$ cat config.mk
export PLATFORM = ihp-sg13g2
export DESIGN_NAME = dequantize_stage
export DESIGN_NICKNAME = d
export VERILOG_FILES = /design/src/rtl/dequantize_stage.sv
export SDC_FILE = /design/constraint.sdc
export NUM_CORES = 1
export LEC_CHECK = 0
export ABC_AREA = 1
export BUFFER_PORTS_ARGS = -buffer_cell sg13g2_buf_2
export CAP_MARGIN = 10
export CELL_PAD_IN_SITES_DETAIL_PLACEMENT = 0
export CELL_PAD_IN_SITES_GLOBAL_PLACEMENT = 2
export CORE_MARGIN = 20
export CORE_UTILIZATION = 40
export DETAILED_ROUTE_END_ITERATION = 10
export HOLD_SLACK_MARGIN = 0.15
export PLACE_DENSITY_LB_ADDON = 0.1
export SYNTH_ARGS = -nofsm -noshare
export SYNTH_HDL_FRONTEND = slang
export SYNTH_SLANG_ARGS = --single-unit
$ cat constraint.sdc
create_clock -name HCLK -period 6.9 [get_ports HCLK]
set_clock_uncertainty 0.05 [all_clocks]
set_input_delay 1.035 -clock HCLK [delete_from_list [all_inputs] [get_ports HCLK]]
set_output_delay 1.035 -clock HCLK [all_outputs]
set_load 0.01 [all_outputs]
$ cat src/rtl/dequantize_stage.sv
// Dequantizer for one N*N coefficient block.
// A 3-stage pipeline: S1 registers the level with its scale/shift, S2 multiplies
// and applies the QP/6 up-shift, and S3 rounds, shifts down by BDSHIFT and clips.
// QP is captured on the first beat of each block and held for the rest of it.
// Block framing is tracked by a beat counter. Short and long blocks raise a
// one-cycle len_err pulse, and the counter resynchronizes after either case.
module dequantize_stage #(
  parameter int WIDTH = 16,
  parameter int N     = 8,
  parameter int B     = 8
) (
  input  logic                    HCLK,
  input  logic                    HRESETn,
  input  logic [5:0]              qp_i,
  input  logic                    in_valid,
  output logic                    in_ready,
  input  logic signed [WIDTH-1:0] in_data,
  input  logic                    in_last,
  output logic                    out_valid,
  input  logic                    out_ready,
  output logic signed [WIDTH-1:0] out_data,
  output logic                    out_last,
  output logic                    busy,
  output logic                    len_err
);

  localparam int STAGES  = 3;
  localparam int BDSHIFT = B + $clog2(N) - 5;
  localparam int CW      = $clog2(N*N);
  // The product needs WIDTH bits plus 8 bits of scale (scale is at most 72).
  localparam int PW      = WIDTH + 8;
  // Adding 9 bits of headroom lets the product take a shift_up of up to 8.
  localparam int QW      = PW + 9;

  localparam logic [CW-1:0]        LAST_BEAT = CW'(N*N-1);
  localparam logic [5:0]           QP_MAX    = 6'd51;
  localparam logic signed [QW-1:0] RND       = QW'(2**(BDSHIFT-1));
  localparam logic signed [QW-1:0] SMAX      = QW'((2**(WIDTH-1)) - 1);
  localparam logic signed [QW-1:0] SMIN      = ~SMAX;

  typedef struct packed {
    logic [WIDTH-1:0] data;
    logic [7:0]       scale;
    logic [3:0]       shift;
    logic             last;
  } s1_t;

  function automatic logic [7:0] scale_of(input logic [5:0] qp);
    logic [5:0] rem;
    rem = qp % 6'd6;
    case (rem)
      6'd0:    scale_of = 8'd40;
      6'd1:    scale_of = 8'd45;
      6'd2:    scale_of = 8'd51;
      6'd3:    scale_of = 8'd57;
      6'd4:    scale_of = 8'd64;
      default: scale_of = 8'd72;
    endcase
  endfunction

  function automatic logic [3:0] shift_of(input logic [5:0] qp);
    shift_of = 4'(qp / 6'd6);
  endfunction

  logic [CW-1:0]        cnt;
  logic [5:0]           qp_lat;
  logic [STAGES:1]      vld_pipe;
  s1_t                  s1, s1_d;
  logic signed [QW-1:0] s2_q;
  logic                 s2_last;

  logic                 en, acc, at_end, short_blk, long_blk;
  logic [5:0]           qp_clamp, qp_use;
  logic signed [PW-1:0] data_x, scale_x, p;
  logic signed [QW-1:0] q, sum, r;
  logic [WIDTH-1:0]     sat;

  // The whole pipeline moves as one unit. It stalls only when the output is held.
  assign en       = !out_valid || out_ready;
  assign in_ready = en;
  assign acc      = in_valid && en;
  assign busy     = (cnt != '0) || (|vld_pipe);

  assign at_end    = (cnt == LAST_BEAT);
  assign short_blk = in_last && !at_end;
  assign long_blk  = at_end && !in_last;

  // The first beat of a block uses the live QP. Later beats use the latched copy.
  assign qp_clamp = (qp_i > QP_MAX) ? QP_MAX : qp_i;
  assign qp_use   = (cnt == '0) ? qp_clamp : qp_lat;

  // A long block is cut at the last beat, so last is forced there.
  assign s1_d = '{data:  in_data,
                  scale: scale_of(qp_use),
                  shift: shift_of(qp_use),
                  last:  in_last || at_end};

  // S2 math: a signed level times a positive scale, then the QP/6 up-shift.
  assign data_x  = {{(PW-WIDTH){s1.data[WIDTH-1]}}, s1.data};
  assign scale_x = {{(PW-8){1'b0}}, s1.scale};
  assign p       = data_x * scale_x;
  assign q       = {{(QW-PW){p[PW-1]}}, p} <<< s1.shift;

  // S3 math: round half up, arithmetic shift down, then clip to WIDTH.
  assign sum = s2_q + RND;
  assign r   = sum >>> BDSHIFT;

  // Saturate the rounded value into the signed output range.
  always_comb begin
    if (r > SMAX)      sat = SMAX[WIDTH-1:0];
    else if (r < SMIN) sat = SMIN[WIDTH-1:0];
    else               sat = r[WIDTH-1:0];
  end

  // Beat counter and per-block QP latch.
  always_ff @(posedge HCLK or negedge HRESETn) begin
    if (!HRESETn) begin
      cnt    <= '0;
      qp_lat <= '0;
    end else if (acc) begin
      if (cnt == '0) qp_lat <= qp_clamp;
      cnt <= (in_last || at_end) ? '0 : cnt + 1'b1;
    end
  end

  // Framing error pulse. It is registered, so it shows in the cycle after the offending accept.
  always_ff @(posedge HCLK or negedge HRESETn) begin
    if (!HRESETn) len_err <= 1'b0;
    else          len_err <= acc && (short_blk || long_blk);
  end

  // Pipeline registers. Bubbles ride along in vld_pipe and are never squeezed out.
  always_ff @(posedge HCLK or negedge HRESETn) begin
    if (!HRESETn) begin
      vld_pipe <= '0;
      s1       <= '0;
      s2_q     <= '0;
      s2_last  <= 1'b0;
      out_data <= '0;
      out_last <= 1'b0;
    end else if (en) begin
      vld_pipe <= {vld_pipe[STAGES-1:1], acc};
      s1       <= s1_d;
      s2_q     <= q;
      s2_last  <= s1.last;
      out_data <= sat;
      out_last <= vld_pipe[STAGES-1] && s2_last;
    end
  end

  assign out_valid = vld_pipe[STAGES];

endmodule

==> results of run 1 <==
-- path summary, 6_finish.rpt --
check | start | to
max in group asynchronous | HRESETn | s2_q[32]$_DFFE_PN0P_
max reg2reg | s1[9]$_DFFE_PN0P_ | s2_q[29]$_DFFE_PN0P_
min reg2reg | out_last$_DFFE_PN0P_ | out_last$_DFFE_PN0P_
min in group asynchronous | HRESETn | out_data[1]$_DFFE_PN0P_
min | out_last$_DFFE_PN0P_ | out_last$_DFFE_PN0P_
max | s1[9]$_DFFE_PN0P_ | s2_q[29]$_DFFE_PN0P_
-- layout make-up --
| class | count | share of cell area |
|---|---|---|
| Timing Repair Buffer | 117 | 0.0530 |
| Clock inverter | 6 | 0.00185 |
| Clock buffer | 17 | 0.0425 |
| Multi-Input combinational cell | 1086 | 0.594 |
| Inverter | 187 | 0.0580 |
| Sequential cell | 90 | 0.250 |
-- registers in the layout, indices dropped and copies added (netlist names), 3 cells and up --
signal	cells
cnt	6
s2_q	28
vld_pipe	3
data_x	16
out_data	16
qp_lat	6
s1	12
-- critical path: cells and delay by family (launching register included) --
family,cells,cell delay [ns]
AOI/OAI and AO/OA,2,0.17
xor gates and xnor gates,4,0.59
buffers and inverters,4,0.51
DFF,1,0.25
and+or+nand+nor,21,1.77
-- routing by layer --
metal   global-route usage  vias to the layer above
Metal2               0.182                     3803
Metal3               0.127                       61
Metal5                   0                        -
Metal1                   -                     4712
Metal4                   0                        0
-- per-stage QoR --
step | hold slack, ns | setup slack [ns] | utilization
finish | 0.243 | 3.45 | 0.430
CTS | 0.250 | 3.42 | 0.430
detailed placement | 0.240 | 3.43 | 0.411
global route | 0.275 | 3.01 | 0.430
global placement | 0.234 | 3.40 | 0.411
floorplan | 0.223 | 4.08 | -
-- cell usage after synthesis (9+ instances only) --
library cell  number
nand2_1          286
nand2_2           25
buf_4              9
nand3_1           76
buf_2             13
a21oi_1          116
and2_1            26
xnor2_1          115
dfrbpq_1          90
xor2_1            59
buf_1             31
a21o_1            24
nand2b_1          29
nor2b_1           30
nor2_1           127
a22oi_1           30
o21ai_1           86
mux2_1            18
inv_1            184
-- kinds of logic (layout without fill, tap and decap cells) --
family,count (synthesis),after routing
AO/OA/AOI/OAI,259,259
AND/OR/NAND/NOR,635,635
buffers and inverters,253,327
multiplexers,18,18
XOR/XNOR,174,174
flip-flops,90,90
==> impl_metrics.py, run 1 <==
metrics = {
    "status": {
        "outcome": "finished, violations left",
        "violations": "fanout limit",
    },
    "layout": {
        "regArea_um2": 4410,
        "final_cell_mix": "286 x nand2_1, 190 x inv_1, 127 x nor2_1",
        "antenna_cells": 0,
        "multi_input_area_um2": 10500,
        "area_growth_pct": 4.79,
        "final_nets": 1526,
        "post-route-cell-area_um2": 17600,
        "stdcell_count": 1503,
        "final_common_cell": "nand2_1",
        "layout.filler_cells": 2746,
        "drive_above_1_share": 0.0672,
    },
    "min_path": {
        "min_path_type": "flip-flop to flip-flop",
        "hold_depth": 2,
    },
    "routing": {
        "vias": 8576,
        "drc": 0,
        "ant_nets": 0,
        "wl_metal4_um": 336,
        "drt_first_pass_iters": 4,
        "metal2Wirelength_mm": 17.8,
        "metal3_length_mm": 15.1,
        "top_layer": "Metal4",
        "first_iter_violations": 299,
        "routed_wl_mm": 33.3,
        "wl_per_cell_um": 22.1,
        "drt-vias-per-instance": 5.71,
    },
    "placement": {
        "dp.cells": 1480,
        "hpwl_mm": 27.7,
        "placed_area_um2": 16800,
        "portBuffers": 47,
        "gp_congestion": 0.494,
    },
    "cts": {
        "postCtsSetupBuffers": 0,
        "clk_pin_slew_worst_paths_ns": 0.03,
        "hold_buffers": 0,
        "clk_latency_ns": 0.30,
        "h-tree-depth": 4,
        "cts_resized": 0,
        "cts_root_buf": "buf_8",
        "cts_tree": "built",
        "cts_inserted_buffers": 17,
        "cts_buffer_depth": 2,
        "cts_sinks": 90,
    },
    "synth": {
        "ys_types": 31,
        "synth_compound_area_frac": 0.149,
        "avgSynthCellArea_um2": 11.8,
        "synth-simple-area-share": 0.304,
        "syn_area_um2": 16800,
        "synth_top_cell_by_area": "dfrbpq_1",
        "synthesis.nets": 1456,
        "ys_ff_latch": 90,
        "synth_area_leaders": "dfrbpq_1 26%, nand2_1 12%, xnor2_1 9.9%",
        "synth-main-ff-cell": "dfrbpq_1",
        "synth_warnings": 1,
        "synthCells": 1429,
        "synthMuxAreaShare": 0.0194,
        "synth_comb_area_leader": "simple AND/OR/NAND/NOR gates",
        "netlist.area_leader.share": 0.262,
        "synth_xor_area_frac": 0.150,
        "ys_seq_area_frac": 0.262,
    },
    "floorplan": {
        "row_count": 53,
        "num_io_pins": 48,
        "initial_utilization": 0.411,
        "core-area_um2": 41000,
        "die-area_um2": 60100,
        "tap-cell-count": 0,
        "fp.dieH_um": 245,
        "fp.dieW_um": 245,
    },
    "sta": {
        "finalHoldViolations": 0,
        "worst_slew_pin_slew_ns": 0.436,
        "clock.fmax_mhz": 290,
        "setup_violations": 0,
        "slew_headroom": 0.826,
        "tns_ns": 0,
        "drv_fanout": 1,
        "finalCritPeriodShare": 0.500,
        "fin_crit_ns": 3.45,
        "rsz0062_at_grt": "no",
        "drv_slew": 0,
    },
    "worst_setup_path": {
        "cp.arrival_ns": 3.58,
        "critical_path_class": "flip-flop to flip-flop",
        "reg2reg_slack_ns": 3.45,
        "cp-start-kind": "flip-flop",
        "critPathMaxStageDelay_ns": 0.25,
        "worst_setup_path_end_kind": "flip-flop",
        "crit_fanout": 6,
        "cp_slowest_cell": "dfrbpq_1",
        "reg2regPathDepth": 31,
        "required_ns": 7.03,
        "crit_path_frequent_cell": "nand3_1",
    },
    "grt": {
        "antenna_found_initial": 0,
        "track_usage": 0.0758,
        "grt_overflow": 0,
        "grt_max_degree": 17,
        "grt_pass1_vias": 9057,
        "grt_pass1_wl_mm": 54.9,
    },
    "job": {
        "maxCapViolCount": 0,
    },
}
Power of run 1 is not shown: default switching activity piles up to over one toggle a cycle in this logic, so the estimate is an artifact.
==> inputs of run 2 (changes only) <==
--- a/config.mk
+++ b/config.mk
@@ -11,7 +11,7 @@
 export CELL_PAD_IN_SITES_DETAIL_PLACEMENT = 0
 export CELL_PAD_IN_SITES_GLOBAL_PLACEMENT = 2
 export CORE_MARGIN = 20
-export CORE_UTILIZATION = 40
+export CORE_UTILIZATION = 35
 export DETAILED_ROUTE_END_ITERATION = 10
 export HOLD_SLACK_MARGIN = 0.15
 export PLACE_DENSITY_LB_ADDON = 0.1
==> constraint.sdc (replaced) <==
create_clock -name HCLK -period 3.01 [get_ports HCLK]
set_clock_uncertainty 0.05 [all_clocks]
set_input_delay 0.4515 -clock HCLK [delete_from_list [all_inputs] [get_ports HCLK]]
set_output_delay 0.4515 -clock HCLK [all_outputs]
set_load 0.01 [all_outputs]
==> impl_metrics.py, run 2 (same netlist as run 1, synthesis figures left out) <==
metrics = {
    "status": {
        "outcome": "finished, violations left",
        "violations": "fanout limit, setup timing",
    },
    "grt": {
        "grt_util_metal4": 0.000704,
        "grt_pass1_vias": 9930,
        "antenna_found_initial": 0,
        "grt_pass1_wl_mm": 60.1,
        "grt_max_degree": 17,
        "use_metal2": 0.182,
        "track_usage": 0.0736,
        "metal3_usage": 0.118,
        "top_usage_layer": "Metal2",
        "grt_overflow": 0,
    },
    "worst_setup_path": {
        "critPathMaxStageDelay_ns": 0.21,
        "crit_path_frequent_cell": "nand3_1",
        "crit_fanout": 5,
        "cp-start-kind": "flip-flop",
        "reg2reg_slack_ns": -0.09,
        "worst_setup_path_end_kind": "flip-flop",
        "critical_path_class": "flip-flop to flip-flop",
        "cp.arrival_ns": 3.24,
        "cp_slowest_cell": "xor2_1",
        "required_ns": 3.15,
    },
    "routing": {
        "metal2Wirelength_mm": 19.9,
        "ant_nets": 0,
        "wl_metal4_um": 736,
        "drc": 0,
        "wl_per_cell_um": 19.6,
        "metal3_length_mm": 15.9,
        "first_iter_violations": 367,
        "drt_first_pass_iters": 4,
        "routed_wl_mm": 36.5,
        "vias": 9643,
        "drt-vias-per-instance": 5.18,
    },
    "sta": {
        "setup_violations": 18,
        "holdWs_ns": 0.243,
        "finalCritPeriodShare": 1.03,
        "drv_slew": 0,
        "finalHoldViolations": 0,
        "clock.fmax_mhz": 323,
        "drv_fanout": 1,
        "worst_slew_pin_slew_ns": 0.387,
        "slew_headroom": 0.846,
        "tns_ns": -0.685,
        "rsz0062_at_grt": "yes",
        "fin_crit_ns": 3.10,
        "fin_ws_ns": -0.0886,
    },
    "layout": {
        "final_common_cell": "buf_1",
        "final_cell_mix": "392 x buf_1, 273 x nand2_1, 189 x inv_1",
        "largest_reg_flops": 28,
        "final_nets": 1883,
        "regMostFlops": "s2_q",
        "stdcell_count": 1860,
        "area_growth_pct": 23.0,
        "drive_above_1_share": 0.0957,
        "antenna_cells": 0,
    },
    "cts": {
        "hold_buffers": 0,
        "h-tree-depth": 4,
        "cts_root_buf": "buf_8",
        "clk_latency_ns": 0.31,
        "cts_inserted_buffers": 17,
        "cts_tree": "built",
        "cts_buffer_depth": 2,
        "clk_pin_slew_worst_paths_ns": 0.03,
        "cts_sinks": 90,
    },
    "placement": {
        "dp.cells": 1763,
        "portBuffers": 47,
        "hpwl_mm": 30.2,
        "gp_congestion": 0.489,
    },
    "job": {
        "maxCapViolCount": 0,
    },
    "floorplan": {
        "row_count": 57,
        "core-area_um2": 47200,
        "initial_utilization": 0.357,
        "tap-cell-count": 0,
        "die-area_um2": 67200,
        "fp.dieW_um": 259,
        "num_io_pins": 48,
        "fp.dieH_um": 259,
    },
    "min_path": {
        "min_path_type": "flip-flop to flip-flop",
    },
}
## run 2: per-stage QoR
step / setup slack (ns) / instance area [µm²] / utilization
2_1_floorplan: 0.194 / 16800 / -
3_3_place_gp: -0.0740 / 19200 / 0.407
3_5_place_dp: -0.0941 / 19200 / 0.407
4_1_cts: -0.0268 / 20500 / 0.434
5_1_grt: -0.484 / 20700 / 0.439
6_report: -0.0886 / 20700 / 0.439
## run 2: worst paths after layout
| check | from | to | cells after the start |
|---|---|---|---|
| setup / recovery | data_x[5]$_DFFE_PN0P_ | s2_q[21]$_DFFE_PN0P_ | 29 |
| hold / removal | out_last$_DFFE_PN0P_ | out_last$_DFFE_PN0P_ | 2 |
| setup reg to reg | data_x[5]$_DFFE_PN0P_ | s2_q[21]$_DFFE_PN0P_ | 29 |
| hold reg to reg | out_last$_DFFE_PN0P_ | out_last$_DFFE_PN0P_ | 2 |
| max in group asynchronous | HRESETn | data_x[8]$_DFFE_PN0P_ | 4 |
| min in group asynchronous | HRESETn | out_data[14]$_DFFE_PN0P_ | 1 |
## run 2: repair_timing
action / 4_1_cts / 5_1_grt
endpoints found under the setup margin: 19 / 41
resized for setup: 21 / 27
setup buffers: 60 / 16
pin swaps: 35 / 29
## run 2: area by class of cell
| class | instances | area, µm² |
|---|---|---|
| clock buffers | 17 | 749 |
| fillers | 3160 | 26500 |
| repair buffers | 474 | 3830 |
| flip-flops and latches | 90 | 4420 |
| multi-input cells | 1086 | 10600 |
| inverters | 187 | 1030 |
| clock inverters | 6 | 32.7 |
## run 2: critical path, delay by kind of cell (launching register included)
| family | cells | cell delay [ns] |
|---|---|---|
| XOR/XNOR | 7 | 1.08 |
| buffers and inverters | 4 | 0.33 |
| flip-flops | 1 | 0.20 |
| AO/OA/AOI/OAI | 1 | 0.10 |
| AND/OR/NAND/NOR | 17 | 1.21 |
## run 2: routing by layer
| layer | up-vias | share of wire |
|---|---|---|
| Metal1 | 5433 | - |
| Metal5 | - | 0.00016 |
| Metal2 | 4115 | 0.54 |
| Metal4 | 2 | 0.020 |
| Metal3 | 93 | 0.44 |
Power of run 2 is left out for the same reason.
==> inputs of run 3 (changes only) <==
--- a/config.mk
+++ b/config.mk
@@ -11,10 +11,11 @@
 export CELL_PAD_IN_SITES_DETAIL_PLACEMENT = 0
 export CELL_PAD_IN_SITES_GLOBAL_PLACEMENT = 2
 export CORE_MARGIN = 20
-export CORE_UTILIZATION = 35
+export CORE_UTILIZATION = 30
 export DETAILED_ROUTE_END_ITERATION = 10
 export HOLD_SLACK_MARGIN = 0.15
 export PLACE_DENSITY_LB_ADDON = 0.1
+export REMOVE_ABC_BUFFERS = 1
 export SYNTH_ARGS = -nofsm -noshare
 export SYNTH_HDL_FRONTEND = slang
 export SYNTH_SLANG_ARGS = --single-unit
==> impl_metrics.py, run 3 (same netlist as run 1, synthesis figures left out) <==
metrics = {
    "routing": {
        "metal2Wirelength_mm": 20.8,
        "vias": 9569,
        "metal3_length_mm": 17.1,
        "drt_first_pass_iters": 4,
        "first_iter_violations": 301,
        "drc": 0,
        "ant_nets": 0,
        "wl_metal4_um": 513,
        "wl_per_cell_um": 20.8,
        "routed_wl_mm": 38.4,
        "drt-vias-per-instance": 5.19,
    },
    "cts": {
        "cts_root_buf": "buf_8",
        "clk_pin_slew_worst_paths_ns": 0.03,
        "cts_buffer_depth": 2,
        "cts_sinks": 90,
        "clk_latency_ns": 0.31,
        "h-tree-depth": 4,
        "hold_buffers": 0,
        "cts_inserted_buffers": 17,
        "cts_tree": "built",
    },
    "sta": {
        "drv_fanout": 1,
        "drv_slew": 0,
        "rsz0062_at_grt": "yes",
        "fin_ws_ns": -0.0557,
        "fin_crit_ns": 3.07,
        "clock.fmax_mhz": 326,
        "finalCritPeriodShare": 1.02,
        "finalHoldViolations": 0,
        "worst_slew_pin_slew_ns": 0.393,
        "setup_violations": 9,
        "slew_headroom": 0.843,
    },
    "min_path": {
        "min_path_type": "flip-flop to flip-flop",
        "hold_depth": 2,
    },
    "floorplan": {
        "fp.dieW_um": 277,
        "fp.dieH_um": 277,
        "row_count": 61,
        "num_io_pins": 48,
        "tap-cell-count": 0,
        "initial_utilization": 0.308,
        "die-area_um2": 76600,
        "core-area_um2": 54600,
    },
    "status": {
        "outcome": "finished, violations left",
        "violations": "fanout limit, setup timing",
    },
    "grt": {
        "track_usage": 0.0677,
        "grt_pass1_vias": 10000,
        "grt_max_degree": 17,
        "grt_pass1_wl_mm": 62.1,
        "antenna_found_initial": 0,
        "grt_overflow": 0,
    },
    "layout": {
        "largest_reg_flops": 28,
        "finalCoreUtilization": 0.377,
        "final_nets": 1866,
        "regMostFlops": "s2_q",
        "drive_above_1_share": 0.112,
        "final_common_cell": "buf_1",
        "antenna_cells": 0,
        "area_growth_pct": 22.3,
        "final_cell_mix": "377 x buf_1, 255 x nand2_1, 188 x inv_1",
    },
    "worst_setup_path": {
        "critical_path_class": "flip-flop to flip-flop",
        "cp.arrival_ns": 3.20,
        "critPathMaxStageDelay_ns": 0.20,
        "reg2regPathDepth": 36,
        "cp-start-kind": "flip-flop",
        "cp_slowest_cell": "dfrbpq_2",
        "worst_setup_path_end_kind": "flip-flop",
        "crit_fanout": 8,
        "required_ns": 3.15,
    },
    "job": {
        "maxCapViolCount": 0,
    },
    "placement": {
        "gp_congestion": 0.471,
        "hpwl_mm": 31.3,
        "portBuffers": 47,
    },
}
## run 3: layout make-up
type	count	area, µm²
clock buffers	17	749
clock inverters	6	32.7
repair buffers	457	3630
flip-flops and latches	90	4430
inverters	187	1030
fillers	3788	34000
multi-input cells	1086	10700
## run 3: metrics by stage
step	setup TNS (ns)	worst slack (ns)	std cells	instance area, µm²	hold slack [ns]
2_1_floorplan	-18.63	-0.778	1363	15900	0.223
3_3_place_gp	-2.58	-0.200	1772	19200	0.227
3_5_place_dp	-3.07	-0.222	1772	19200	0.236
4_1_cts	-0.422	-0.0673	1826	20300	0.242
5_1_grt	-7.42	-0.445	1843	20600	0.210
6_report	-0.327	-0.0557	1843	20600	0.236
## run 3: final timing paths
path                                      start                 endpoint  slack, ns
hold reg to reg            out_last$_DFFE_PN0P_     out_last$_DFFE_PN0P_       0.24
max in group asynchronous               HRESETn     s2_q[30]$_DFFE_PN0P_       1.81
setup / recovery             s1[10]$_DFFE_PN0P_     s2_q[20]$_DFFE_PN0P_      -0.06
min in group asynchronous               HRESETn  out_data[4]$_DFFE_PN0P_       0.33
setup reg to reg             s1[10]$_DFFE_PN0P_     s2_q[20]$_DFFE_PN0P_      -0.06
hold / removal             out_last$_DFFE_PN0P_     out_last$_DFFE_PN0P_       0.24
## run 3: critical path: cells and delay by family (launching register included)
family | cells | cell delay [ns]
compound gates | 2 | 0.15
xor+xnor | 2 | 0.23
buf+inv | 9 | 0.63
flops | 1 | 0.20
simple gates | 23 | 1.67
## run 3: metal layers
layer	vias up	share of wire	global-route usage
Metal1	5392	-	-
Metal2	4103	0.54	0.164
Metal3	74	0.44	0.112
Metal4	0	0.013	0
Metal5	-	0	0
## run 3: repair_timing
action                     in CTS  in global routing
resized for setup              31                 50
setup buffers                  31                 18
pin swaps                      31                 46
setup endpoints to repair      28                 39
Power of run 3 is left out for the same reason.
